**config.mk**
```make
export PLATFORM = ihp-sg13g2
export DESIGN_NAME = svc_soc_uart_tx_fifo_flat
export DESIGN_NICKNAME = d
export VERILOG_FILES = /design/src/rtl/svc_soc_uart_tx_fifo_if.sv /design/src/rtl/svc_soc_uart_tx_fifo.sv /design/src/flat_wrapper.sv
export SDC_FILE = /design/constraint.sdc
export NUM_CORES = 1
export LEC_CHECK = 0
export ABC_AREA = 0
export BUFFER_PORTS_ARGS = -buffer_cell sg13g2_buf_2
export CORE_MARGIN = 30
export CORE_UTILIZATION = 30
export CTS_CLUSTER_DIAMETER = 40
export DETAILED_ROUTE_END_ITERATION = 10
export GPL_TIMING_DRIVEN = 0
export PLACE_DENSITY_LB_ADDON = 0.1
export SLEW_MARGIN = 10
export SYNTH_ARGS = -nofsm -noshare
export SYNTH_HDL_FRONTEND = slang
export SYNTH_SLANG_ARGS = --single-unit
```
**constraint.sdc**
```tcl
create_clock -name clk -period 2.55 [get_ports clk]
set_input_delay 0 -clock clk [delete_from_list [all_inputs] [get_ports clk]]
set_output_delay 0 -clock clk [all_outputs]
set_load 0.005 [all_outputs]
```
**src/rtl/svc_soc_uart_tx_fifo_if.sv**
```systemverilog
// Bus interface for the UART TX byte FIFO.
// The master side is the MMIO write strobe plus the serializer handshake.
// The slave side is the FIFO itself.
interface svc_soc_uart_tx_fifo_if #(
    parameter int DEPTH = 16
);
    localparam int ADDR_WIDTH = $clog2(DEPTH);

    // MMIO push side
    logic                  wr_en;
    logic [7:0]            wr_data;
    logic                  ovf_clr;

    // serializer side
    logic                  utx_valid;
    logic [7:0]            utx_data;
    logic                  utx_ready;

    // status back to the MMIO status register
    logic [ADDR_WIDTH:0]   count;
    logic                  empty;
    logic                  full;
    logic                  ovf;

    modport master (
        output wr_en,
        output wr_data,
        output ovf_clr,
        output utx_ready,
        input  utx_valid,
        input  utx_data,
        input  count,
        input  empty,
        input  full,
        input  ovf
    );

    modport slave (
        input  wr_en,
        input  wr_data,
        input  ovf_clr,
        input  utx_ready,
        output utx_valid,
        output utx_data,
        output count,
        output empty,
        output full,
        output ovf
    );
endinterface

```
**src/rtl/svc_soc_uart_tx_fifo.sv**
```systemverilog
// UART TX byte FIFO: buffers CPU writes to the TX data register while the
// serializer is busy. First-word-fall-through with a one-cycle push-to-visible
// latency, no write-through bypass, and a sticky overflow flag for dropped
// pushes. DEPTH must be a power of two (pointers wrap by natural overflow).
module svc_soc_uart_tx_fifo #(
    parameter int DEPTH = 16
) (
    input  logic                       clk,
    input  logic                       rst,
    svc_soc_uart_tx_fifo_if.slave      bus
);
    localparam int ADDR_WIDTH = $clog2(DEPTH);
    localparam int CNT_WIDTH  = ADDR_WIDTH + 1;

    // storage, deliberately not reset
    logic [7:0]            mem_r [DEPTH];

    // pointers and occupancy
    logic [ADDR_WIDTH-1:0] wr_ptr_r;
    logic [ADDR_WIDTH-1:0] rd_ptr_r;
    logic [CNT_WIDTH-1:0]  count_r;

    // registered status flags
    logic                  empty_r;
    logic                  full_r;
    logic                  valid_r;
    logic                  ovf_r;

    // next-state terms
    logic                  push_s;
    logic                  pop_s;
    logic                  drop_s;
    logic [CNT_WIDTH-1:0]  count_nxt_s;
    logic                  ovf_nxt_s;

    // Handshake decode and next occupancy. Fullness comes from the
    // registered count, so a push into a full FIFO is dropped even when a
    // pop happens in the same cycle.
    always_comb begin
        push_s      = bus.wr_en & ~full_r;
        pop_s       = valid_r & bus.utx_ready;
        drop_s      = bus.wr_en & full_r;
        count_nxt_s = count_r;
        case ({push_s, pop_s})
            2'b10:   count_nxt_s = count_r + CNT_WIDTH'(1);
            2'b01:   count_nxt_s = count_r - CNT_WIDTH'(1);
            default: count_nxt_s = count_r;
        endcase
    end

    // Sticky overflow: a dropped push outranks a same-cycle clear.
    always_comb begin
        ovf_nxt_s = ovf_r;
        if (drop_s) begin
            ovf_nxt_s = 1'b1;
        end else if (bus.ovf_clr) begin
            ovf_nxt_s = 1'b0;
        end else begin
            ovf_nxt_s = ovf_r;
        end
    end

    // Pointer, occupancy and status registers; reset empties the FIFO at once.
    always_ff @(posedge clk or posedge rst) begin
        if (rst) begin
            wr_ptr_r <= {ADDR_WIDTH{1'b0}};
            rd_ptr_r <= {ADDR_WIDTH{1'b0}};
            count_r  <= {CNT_WIDTH{1'b0}};
            empty_r  <= 1'b1;
            full_r   <= 1'b0;
            valid_r  <= 1'b0;
            ovf_r    <= 1'b0;
        end else begin
            if (push_s) begin
                wr_ptr_r <= wr_ptr_r + ADDR_WIDTH'(1);
            end
            if (pop_s) begin
                rd_ptr_r <= rd_ptr_r + ADDR_WIDTH'(1);
            end
            count_r <= count_nxt_s;
            empty_r <= (count_nxt_s == {CNT_WIDTH{1'b0}});
            full_r  <= (count_nxt_s == CNT_WIDTH'(DEPTH));
            valid_r <= (count_nxt_s != {CNT_WIDTH{1'b0}});
            ovf_r   <= ovf_nxt_s;
        end
    end

    // Data array write on an accepted push.
    always_ff @(posedge clk) begin
        if (push_s) begin
            mem_r[wr_ptr_r] <= bus.wr_data;
        end
    end

    // Head byte is a combinational read; forced to zero while nothing is
    // valid so the uninitialised array never shows X on the port.
    assign bus.utx_data  = valid_r ? mem_r[rd_ptr_r] : 8'h00;
    assign bus.utx_valid = valid_r;
    assign bus.count     = count_r;
    assign bus.empty     = empty_r;
    assign bus.full      = full_r;
    assign bus.ovf       = ovf_r;

endmodule

```
**src/flat_wrapper.sv**
```systemverilog
// flat-port wrapper written by rule: the top's interface ports become plain ports
module svc_soc_uart_tx_fifo_flat 
#(
    parameter int DEPTH = 16
)
  (clk, rst, bus_wr_en, bus_wr_data, bus_ovf_clr, bus_utx_ready, bus_utx_valid, bus_utx_data, bus_count, bus_empty, bus_full, bus_ovf);
  svc_soc_uart_tx_fifo_if #(.DEPTH(DEPTH)) bus_i ();
  input  logic clk;
  input  logic rst;
  input wire logic [$bits(bus_i.wr_en)-1:0] bus_wr_en;
  input wire logic [$bits(bus_i.wr_data)-1:0] bus_wr_data;
  input wire logic [$bits(bus_i.ovf_clr)-1:0] bus_ovf_clr;
  input wire logic [$bits(bus_i.utx_ready)-1:0] bus_utx_ready;
  output wire logic [$bits(bus_i.utx_valid)-1:0] bus_utx_valid;
  output wire logic [$bits(bus_i.utx_data)-1:0] bus_utx_data;
  output wire logic [$bits(bus_i.count)-1:0] bus_count;
  output wire logic [$bits(bus_i.empty)-1:0] bus_empty;
  output wire logic [$bits(bus_i.full)-1:0] bus_full;
  output wire logic [$bits(bus_i.ovf)-1:0] bus_ovf;
  assign bus_i.wr_en = bus_wr_en;
  assign bus_i.wr_data = bus_wr_data;
  assign bus_i.ovf_clr = bus_ovf_clr;
  assign bus_i.utx_ready = bus_utx_ready;
  assign bus_utx_valid = bus_i.utx_valid;
  assign bus_utx_data = bus_i.utx_data;
  assign bus_count = bus_i.count;
  assign bus_empty = bus_i.empty;
  assign bus_full = bus_i.full;
  assign bus_ovf = bus_i.ovf;
  svc_soc_uart_tx_fifo #(.DEPTH(DEPTH)) u_core (.clk(clk), .rst(rst), .bus(bus_i));
endmodule
```
==> reports/qor.txt, run 1 <==
Antenna Cells: 0
DRC violations left: 0
ratio of cells with drive above 1 in the final layout: 14.0%
top_reg_cell synth: dfrbpq_1
Ports: 30
slowest stage delay, CP: 0.28 ns
Cells after Synth: 579
Final period util: 85.2%
Non-Filler Instances: 831
Vias: 4,754
Area Overhead vs Synth: 24.6%
core area: 41,700 um^2
clk buf depth: 3
CTS tree: done
H-tree Lvls: 5
most frequent CP cell: buf_2
Worst Skew: 0.0117 ns
MaxCap Viol Count: 0
Top delay family on crit path: buffers and inverters
num tapcells: 0
measured slew at the worst slew-check pin: 0.362 ns
failing checks: fanout limit
CTS root buf: buf_8
# rows: 54
first-pass GRT wire length: 41.4 mm
Die Y-Extent: 265 um
DIE AREA: 70,200 um^2
Peak VDD IR: 0.00557 V
Worst Path Buf+Inv: 6
Initial DRC Count: 243
RSZ-0062 raised after global routing: no
P per Cell Area: 672 nW/um^2
Max Slew Vio Count: 0
f_max: 460 MHz
yosys synthesis warning count: 1
setup tns final: 0 ns
largest net degree at the start of global routing: 17
final count of hold timing violations: 0
register area share after synthesis: 56.4%
Placed Cells: 755
Hold Crit Start: bus_ovf_clr
CP endpoint kind: primary output
FF+latch count, synth: 145
DP Worst Slack: 0.678 ns
min-delay worst type: in2reg
CP max stage cell: buf_1
clock buffer count from CTS: 49
Startpoint Class: flip-flop
Critical Path Fanout Max: 8
Pleak: 1730 nW
PortBufs: 21
Min Hold Slack: 0.192 ns
Setup-failing EPs final: 0
initial antenna violation count: 0
GRT Util Overall: 5.45%
Cell variety after synth: 31
clock latency on the worst-skew pair: 0.38 ns
GPL Wtd Cong: 0.476
WL Metal4: 464 um
wire per inst: 33.3 um
syn avg cell area: 21.8 um^2
wl on Metal2: 15.1 mm
Die Wd: 265 um
Rel. slew slack: 85.6%
setup bufs post-CTS: 0
max-fanout violation count: 1
Final Net Count: 831
Crit Path Category: reg2out
Worst EP required: 2.55 ns
Final ANT Viol Nets: 0
length of routed Metal3 wiring: 12.1 mm
critical-path cell list: buf_2 > buf_8 > buf_1 > buf_2 > buf_1 > o21ai_1 > a22oi_1 > nand2_1 > o21ai_1 > buf_2
post-synthesis cell area: 12,600 um^2
vias in the first global route: 5,281
final wirelength: 27.7 mm
CP arrival: 2.17 ns
R2R Path Start: u_core.rd_ptr_r[0]$_DFFE_PP0P_
starting density of the core: 30.2%
total congestion overflow: 0
Final HPWL DP: 21.0 mm
Clock Sinks: 145
final setup margin: 0.378 ns
Tmin final: 2.17 ns
status: finished with violations
Crit. Startpoint: u_core.rd_ptr_r[0]$_DFFE_PP0P_
CTS clk-pin slew, worst paths: 0.03 ns
via/cell ratio: 5.72
drt pass-1 iters: 4
[state kept, by name, summed over array words and instances (netlist names)]
register and count:
u_core.mem_r 128, u_core.bus.count 5, u_core.rd_ptr_r 4, u_core.wr_ptr_r 4
u_core.bus.empty 1, u_core.bus.full 1, u_core.bus.ovf 1, u_core.bus.utx_valid 1
[cells in the final DEF (no fill, tap or decap), types with 12 or more instances in the layout]
cell           synthesis  layout
dfrbpq_1             145     145
mux2_1               129     129
tiehi                  1     128
o21ai_1               63      63
nand2b_1              59      59
buf_1                 25      53
buf_2                 20      41
buf_8                  6      39
a22oi_1               29      29
inv_1                  6      21
buf_16                 0      16
dlygate4sd3_1          0      12
[stage by stage]
stage | area [um^2] | utilization, % | power (mW)
3_3_place_gp | 13700 | 32.9 | 7.71
5_1_grt | 15700 | 37.6 | 11.1
3_5_place_dp | 13900 | 33.3 | 7.90
2_1_floorplan | 13500 | - | 6.81
6_report | 15700 | 37.6 | 10.5
4_1_cts | 15700 | 37.6 | 10.6
[metal layers]
| metal | up-vias | share of wire [%] | GRT usage, % |
|---|---|---|---|
| Metal3 | 77 | 44 | 8.68 |
| Metal1 | 2497 | - | - |
| Metal5 | - | 0.051 | 0 |
| Metal4 | 4 | 1.7 | 0.118 |
| Metal2 | 2176 | 55 | 13.5 |
[synthesized netlist by cell type, types with 4 or more instances]
master	n	share of area, %
a22oi_1	29	2.5
nor2_1	11	0.63
xnor2_1	11	1.3
buf_8	6	1.1
and2_1	4	0.29
buf_4	11	1.3
nand2_1	9	0.52
mux4_1	6	1.8
nand2b_1	59	4.2
nand3_1	11	0.79
buf_2	20	1.4
buf_1	25	1.4
dfrbpq_1	145	56
nor2b_1	7	0.50
inv_1	6	0.26
o21ai_1	63	4.5
mux2_1	129	19
[report_power, final]
part           internal (mW)  switching, mW  total, mW
Clock                   1.88          0.833       2.71
Combinational           1.47           1.45       2.92
Sequential              4.56          0.354       4.91
Total                   7.91           2.64       10.5
[tightest hold or removal path: stages]
cell and delay [ns]:
buf_2 0.05, inv_1 0.03, a22oi_1 0.06, dlygate4sd3_1 0.37, inv_1 0.03
[cells by family after synthesis]
kind of cell / count (synthesis) / synth area share [%]
muxes: 135 / 20.4
AOI/OAI and AO/OA: 95 / 7.25
and+or+nand+nor: 123 / 9.00
xor gates and xnor gates: 12 / 1.38
other: 1 / 0.0576
buffers and inverters: 68 / 5.53
DFF: 145 / 56.4
[repair_timing]
action                                 CTS  global route
gates resized for setup                  0             0
endpoints found under the hold margin   57             0
hold buffers                            12             0
[final cells by class]
cell class	instances	area, um^2
Tie cell	128	929
Clock buffer	49	1500
Inverter	6	32.7
Fill cell	2596	26000
Buffer	62	664
Sequential cell	145	7100
Multi-Input combinational cell	365	4790
Clock inverter	15	81.6
Timing Repair Buffer	61	590
[path summary, 6_finish.rpt]
kind                       slack [ns]                              to  cells after the start
max                              0.38                 bus_utx_data[6]                     10
min                              0.19      u_core.bus.ovf$_DFFE_PP0P_                      5
max reg2reg                      1.03  u_core.rd_ptr_r[1]$_DFFE_PP0P_                      7
min reg2reg                      0.31  u_core.rd_ptr_r[3]$_DFFE_PP0P_                      1
max in group asynchronous        1.62      u_core.bus.empty$_DFF_PP1_                      5
min in group asynchronous        0.32  u_core.wr_ptr_r[2]$_DFFE_PP0P_                      3
Power figures use the tool's default switching activity.
==> run 2: changes to the inputs <==
--- a/config.mk
+++ b/config.mk
@@ -8,7 +8,7 @@
 export ABC_AREA = 0
 export BUFFER_PORTS_ARGS = -buffer_cell sg13g2_buf_2
 export CORE_MARGIN = 30
-export CORE_UTILIZATION = 30
+export CORE_UTILIZATION = 45
 export CTS_CLUSTER_DIAMETER = 40
 export DETAILED_ROUTE_END_ITERATION = 10
 export GPL_TIMING_DRIVEN = 0
==> run 2 against run 1 <==
The run still ends with fanout limit unresolved. Final area increased by 0.10%. Clock power about the same. Total power shrank 0.71%. Via count grew 2.4%. Final cell count up 0.12%. Die area decreased by 26%. Non-clock buffer count up 1. First-iteration DRC count increased by 33%. Fmax rose by 6.5%. Count of clock-buffer cells in the layout unchanged. Register-to-register slack got worse by 0.02 ns. Core utilization up 19 points. Critical endpoint is now bus_utx_data[3].
==> reports/qor.txt, run 2 (synthesis gave the netlist of run 1 again) <==
status: finished with violations
failing checks: fanout limit
Ports: 30 (unchanged)
Top delay family on crit path: buffers and inverters
ratio of cells with drive above 1 in the final layout: 13.9% (-0.017 points)
Worst Path Buf+Inv: 6 (unchanged)
DIE AREA: 51,700 um^2 (-26%)
total congestion overflow: 0 (unchanged)
CP endpoint kind: primary output
CTS root buf: buf_8
PortBufs: 21 (unchanged)
f_max: 490 MHz (+6.5%)
starting density of the core: 45.4% (+15 points)
min-delay worst type: in2reg
Area Overhead vs Synth: 24.7%
Setup-failing EPs final: 0 (unchanged)
clock latency on the worst-skew pair: 0.37 ns (about the same)
Clock Sinks: 145 (unchanged)
Rel. slew slack: 88.1% (+2.6 points)
clk buf depth: 3 (unchanged)
H-tree Lvls: 5 (unchanged)
Top reg by flops: u_core.mem_r
via/cell ratio: 5.85 (+2.3%)
slowest stage delay, CP: 0.27 ns (about the same)
Worst EP required: 2.55 ns (about the same)
final count of hold timing violations: 0 (unchanged)
Final HPWL DP: 18.9 mm (-10%)
first-pass GRT wire length: 38.0 mm (-8.1%)
# rows: 44 (-19%)
Max Slew Vio Count: 0 (unchanged)
Post-Layout Inst Area: 15,700 um^2 (+0.10%)
MaxCap Viol Count: 0 (unchanged)
GPL Wtd Cong: 0.478 (+0.59%)
Critical Path Fanout Max: 8 (unchanged)
final wirelength: 25.0 mm (-9.5%)
most frequent CP cell: buf_2
Startpoint Class: flip-flop
Tmin final: 2.04 ns (-0.132 ns)
setup bufs post-CTS: 0 (unchanged)
Peak VDD IR: 0.00814 V (+46%)
critical-path cell list: buf_2 > buf_8 > buf_1 > buf_2 > buf_1 > o21ai_1 > a22oi_1 > nand3_1 > o21ai_1 > buf_2
Final ANT Viol Nets: 0 (unchanged)
core area: 27,800 um^2 (-33%)
RSZ-0062 raised after global routing: no
Largest register FFs: 128 (unchanged)
area of the multi-input gates: 4790 um^2 (unchanged)
Placed Cells: 755 (unchanged)
DP Area: 13,900 um^2 (unchanged)
CTS tree: done
CTS clk-pin slew, worst paths: 0.02 ns (about the same)
CTS resizes: 0 (unchanged)
Die Y-Extent: 227 um (-14%)
clock buffer count from CTS: 49 (unchanged)
Worst Skew: 0.00391 ns (-0.00783 ns)
Crit Path Category: reg2out
largest net degree at the start of global routing: 17 (unchanged)
most common cell after layout, fill and taps aside: dfrbpq_1
Non-Filler Instances: 832 (+0.12%)
wire per inst: 30.1 um (-9.7%)
measured slew at the worst slew-check pin: 0.297 ns (-0.0645 ns)
Final Net Count: 832 (+0.12%)
initial antenna violation count: 0 (unchanged)
Antenna Cells: 0 (unchanged)
Final period util: 80.0% (-5.2 points)
setup tns final: 0 ns (unchanged)
Pleak: 869 nW (-50%)
GRT Util Overall: 6.66% (+1.2 points)
fillers: 1,457 (-44%)
Initial DRC Count: 323 (+33%)
vias in the first global route: 5,222 (-1.1%)
P per Cell Area: 666 nW/um^2 (-0.81%)
CP max stage cell: buf_1
area occupied by registers: 7100 um^2 (unchanged)
most frequent cells in the layout: dfrbpq_1 (145), mux2_1 (129), tiehi (128), o21ai_1 (63), nand2b_1 (59)
Vias: 4,867 (+2.4%)
num tapcells: 0 (unchanged)
DRC violations left: 0 (unchanged)
Die Wd: 227 um (-14%)
max-fanout violation count: 1 (unchanged)
CP arrival: 2.04 ns (-0.13 ns)
drt pass-1 iters: 4 (unchanged)
==> run 2: layer usage <==
layer   vias to the layer above  GRT usage, %  routed length (um)
Metal1                     2510             -                   -
Metal2                     2259          15.9               13200
Metal3                       98          11.0               11200
Metal4                        0         0.263                 608
Metal5                        -             0                   0
==> run 2: area by class of cell <==
class                           count  share of cell area [%]
Clock inverter                     15                   0.520
Clock buffer                       49                    9.57
Multi-Input combinational cell    365                    30.5
Inverter                            6                   0.208
Timing Repair Buffer               62                    3.86
Buffer                             62                    4.23
Tie cell                          128                    5.91
Sequential cell                   145                    45.2
==> run 2: final timing paths <==
path,from,end,slack [ns],cells past startpoint
max,u_core.rd_ptr_r[0]$_DFFE_PP0P_,bus_utx_data[3],0.51,10
min,bus_utx_ready,u_core.rd_ptr_r[0]$_DFFE_PP0P_,0.25,4
max reg2reg,u_core.rd_ptr_r[0]$_DFFE_PP0P_,u_core.rd_ptr_r[2]$_DFFE_PP0P_,1.01,7
min reg2reg,u_core.rd_ptr_r[3]$_DFFE_PP0P_,u_core.rd_ptr_r[3]$_DFFE_PP0P_,0.30,1
max in group asynchronous,rst,u_core.bus.ovf$_DFFE_PP0P_,1.69,5
min in group asynchronous,rst,u_core.wr_ptr_r[2]$_DFFE_PP0P_,0.29,3
==> run 2: repair_timing <==
| item | in CTS | in global routing |
|---|---|---|
| hold buffers | 13 | 0 |
| endpoints found under the hold margin | 57 | 0 |
| setup endpoints to repair | 0 | 0 |
==> run 2: worst register-to-register path, delay by kind of cell, from the launching register on <==
family / cells / stage delay (ns)
xor gates and xnor gates: 1 / 0.14
buffers and inverters: 5 / 0.88
DFF: 1 / 0.17
and+or+nand+nor: 1 / 0.23
==> run 2: power breakdown <==
part | total, mW | switching, mW | internal, mW
combinational | 2.86 | 1.39 | 1.47
clock | 2.70 | 0.821 | 1.88
sequential | 4.91 | 0.358 | 4.56
==> run 2: metrics by stage <==
| step | power [mW] | hold slack [ns] | worst slack (ns) | util (%) |
|---|---|---|---|---|
| after floorplan | 6.81 | 0.124 | 1.58 | - |
| after global placement | 7.60 | 0.213 | 1.35 | 49.4 |
| after detailed placement | 7.78 | 0.221 | 0.831 | 50.1 |
| after CTS | 10.5 | 0.233 | 0.424 | 56.6 |
| after global routing | 11.0 | 0.249 | 0.281 | 56.6 |
| final | 10.5 | 0.247 | 0.510 | 56.6 |
==> run 3: changes to the inputs <==
--- a/config.mk
+++ b/config.mk
@@ -5,7 +5,7 @@
 export SDC_FILE = /design/constraint.sdc
 export NUM_CORES = 1
 export LEC_CHECK = 0
-export ABC_AREA = 0
+export ABC_AREA = 1
 export BUFFER_PORTS_ARGS = -buffer_cell sg13g2_buf_2
 export CORE_MARGIN = 30
 export CORE_UTILIZATION = 45
==> constraint.sdc (replaced) <==
create_clock -name clk -period 1.7 [get_ports clk]
set_input_delay 0 -clock clk [delete_from_list [all_inputs] [get_ports clk]]
set_output_delay 0 -clock clk [all_outputs]
set_load 0.005 [all_outputs]
==> run 3 against run 2 <==
Highest routed layer is now Metal5. Count of clock-buffer cells in the layout did not move. Synthesized cell count rose by 35%. The run still ends with fanout limit unresolved. Critical path depth fell by 1. Critical endpoint is now bus_utx_data[2].
==> reports/qor.txt, run 3 <==
status: finished with violations
failing checks: fanout limit
# rows: 44 (unchanged)
num tapcells: 0 (unchanged)
Final Net Count: 1,066 (+28%)
Worst Skew: 0.0150 ns (+0.0111 ns)
P per Cell Area: 977 nW/um^2 (+47%)
Sw Ratio: 27.6% (+3.0 points)
CP endpoint kind: primary output
most frequent cells in the layout: nand2_1 (168), dfrbpq_1 (144), o21ai_1 (131), tiehi (128), nand3_1 (96)
starting density of the core: 45.5% (+0.16 points)
Top reg by flops: u_core.mem_r
CP max stage cell: buf_1
Post-Layout Inst Area: 16,300 um^2 (+3.9%)
f_max: 614 MHz
Die Y-Extent: 228 um (+0.13%)
Placed Cells: 985 (+30%)
synth cell count leaders: nand2_1 (169), dfrbpq_1 (145), o21ai_1 (131)
most common cell after layout, fill and taps aside: nand2_1
DIE AREA: 51,800 um^2 (+0.26%)
PortBufs: 29 (+38%)
ratio of cells with drive above 1 in the final layout: 16.3% (+2.4 points)
Initial DRC Count: 280 (-13%)
measured slew at the worst slew-check pin: 0.320 ns (+0.0226 ns)
Antenna Cells: 0 (unchanged)
DRC violations left: 0 (unchanged)
H-tree Lvls: 5 (unchanged)
clock latency on the worst-skew pair: 0.38 ns (about the same)
wire per inst: 28.6 um (-5.0%)
Psw: 4.40 mW (+71%)
Peak VDD IR: 0.0385 V (+370%)
register share of total power: 45.9% (-1.0 points)
wl on Metal2: 14.8 mm (+12%)
most frequent CP cell: buf_1
post-synthesis mux area share: 0% (-20 points)
clock buffer count from CTS: 49 (unchanged)
Rel. slew slack: 87.2% (-0.90 points)
critical-path cell list: buf_1 > inv_1 > buf_1 > buf_1 > a21oi_1 > nand3_1 > nand3_1 > a21oi_1 > buf_2
Cells after Synth: 783 (+35%)
compound-cell area share of the yosys netlist: 12.6% (+5.3 points)
clk buf depth: 3 (unchanged)
CTS root buf: buf_8
Final HPWL DP: 23.2 mm (+23%)
xor/xnor cell area share of the yosys netlist: 0.918% (-0.46 points)
FF+latch count, synth: 145 (unchanged)
area share of the leading cell type in the synthesized netlist: 56.2% (-0.21 points)
Setup-failing EPs final: 0 (unchanged)
Die Wd: 228 um (+0.13%)
GPL Wtd Cong: 0.477 (-0.38%)
top_reg_cell synth: dfrbpq_1
Ports: 30 (unchanged)
MaxCap Viol Count: 0 (unchanged)
vias in the first global route: 6,314 (+21%)
drt pass-1 iters: 4 (unchanged)
final count of hold timing violations: 0 (unchanged)
WL Metal4: 1.75 mm (+190%)
Yosys top cell by area: dfrbpq_1
core area: 27,800 um^2 (unchanged)
Non-Filler Instances: 1,066 (+28%)
GRT Util Overall: 7.94% (+1.3 points)
register area share after synthesis: 56.2% (-0.21 points)
via/cell ratio: 5.72 (-2.2%)
Vias: 6,096 (+25%)
Area contributors post-synth: dfrbpq_1 (56%), nand2_1 (9.7%), o21ai_1 (9.4%)
post-synthesis cell area: 12,600 um^2 (+0.36%)
Cell variety after synth: 24 (-23%)
Worst EP required: 1.70 ns (-0.85 ns)
main combinational cell family by area after synthesis: simple AND/OR/NAND/NOR gates
combinational group share of total power: 28.7% (+1.4 points)
length of routed Metal3 wiring: 13.9 mm (+24%)
total congestion overflow: 0 (unchanged)
Clock Sinks: 145 (unchanged)
simple logic cell fraction of the synthesized area: 24.5% (+15 points)
largest net degree at the start of global routing: 17 (unchanged)
Crit Path Category: reg2out
Final ANT Viol Nets: 0 (unchanged)
Max Slew Vio Count: 0 (unchanged)
Tmin final: 1.63 ns
CP arrival: 1.63 ns (-0.41 ns)
Worst Path Buf+Inv: 5 (-1)
Int Pwr: 11.6 mW (+46%)
yosys synthesis warning count: 1 (unchanged)
slowest stage delay, CP: 0.20 ns (-0.07 ns)
Top delay family on crit path: buffers and inverters
Pleak: 816 nW (-6.1%)
syn avg cell area: 16.1 um^2 (-26%)
utilization after layout: 58.8% (+2.2 points)
CTS tree: done
clock power share: 25.4% (-0.4 points)
first-pass GRT wire length: 45.2 mm (+19%)
final wirelength: 30.5 mm (+22%)
min-delay worst type: in2reg
total power: 16.0 mW (+52%)
Largest register FFs: 128 (unchanged)
Startpoint Class: flip-flop
Area Overhead vs Synth: 29.1%
max-fanout violation count: 1 (unchanged)
most numerous cell in the Yosys netlist: nand2_1
Final period util: 95.7%
initial antenna violation count: 0 (unchanged)
CTS clk-pin slew, worst paths: 0.02 ns (about the same)
DP Area: 14,200 um^2 (+1.8%)
Critical Path Fanout Max: 8 (unchanged)
-- run 3: cells by family after synthesis --
| group | after synthesis |
|---|---|
| and+or+nand+nor | 369 |
| AOI/OAI and AO/OA | 173 |
| DFF | 145 |
| buffers and inverters | 87 |
| xor gates and xnor gates | 8 |
| other | 1 |
-- run 3: per-stage QoR --
stage	setup slack [ns]	hold slack, ns	setup TNS [ns]
global placement	0.383	0.188	0
CTS	0.00339	0.247	0
detailed placement	0.00562	0.190	0
global route	-0.0146	0.253	-0.0190
floorplan	0.697	0.114	0
finish	0.0726	0.256	0
-- run 3: worst register-to-register path, delay by kind of cell (launching register included) --
kind                   cells  stage delay [ns]
AND/OR/NAND/NOR            3             0.46
buffers and inverters      4             0.44
AO/OA/AOI/OAI              1             0.12
flip-flops                 1             0.21
-- run 3: timing repair --
item | in CTS | in global routing
gates resized for setup | 29 | 33
endpoints found under the setup margin | 8 | 8
hold buffers | 13 | 0
cloned | 0 | 0
hold endpoints to repair | 56 | 0
pin swaps | 5 | 10
setup buffers | 0 | 4
-- run 3: path summary, 6_finish.rpt --
kind                                                     start                             end  slack (ns)  cells past startpoint
worst max-delay path            u_core.rd_ptr_r[2]$_DFFE_PP0P_                 bus_utx_data[2]        0.07                      9
worst min-delay path                             bus_utx_ready  u_core.rd_ptr_r[0]$_DFFE_PP0P_        0.26                      4
worst max register to register       u_core.bus.full$_DFF_PP0_   u_core.mem_r[12][4]$_DFFE_PP_        0.33                      8
worst min register to register   u_core.mem_r[13][1]$_DFFE_PP_   u_core.mem_r[13][1]$_DFFE_PP_        0.28                      2
max in group asynchronous                                  rst  u_core.bus.utx_valid$_DFF_PP0_        0.79                      5
min in group asynchronous                                  rst  u_core.rd_ptr_r[3]$_DFFE_PP0P_        0.31                      3
-- run 3: layout make-up --
type / count / area (um^2)
repair buffers: 92 / 1050
tie cells: 128 / 929
flip-flops and latches: 145 / 7110
multi-input cells: 550 / 4830
inverters: 33 / 201
clock inverters: 15 / 81.6
fillers: 1541 / 11500
clock buffers: 49 / 1500
plain buffers: 54 / 626
-- run 3: power groups by stage --
stage,logic (mW),clock network (mW),registers (mW)
final,4.57,4.05,7.33
after global routing,5.04,4.25,7.43
after CTS,4.22,4.08,7.32
after detailed placement,4.04,0,7.35
after global placement,3.78,0,7.34
after floorplan,2.60,0,7.16
-- run 3: metal layers --
layer   global-route usage (%)  up-vias  part of all wire (%)
Metal4                   0.271        8                   5.7
Metal2                    19.0     2773                    49
Metal3                    13.1      162                    46
Metal1                       -     3153                     -
Metal5                       0        -                  0.24
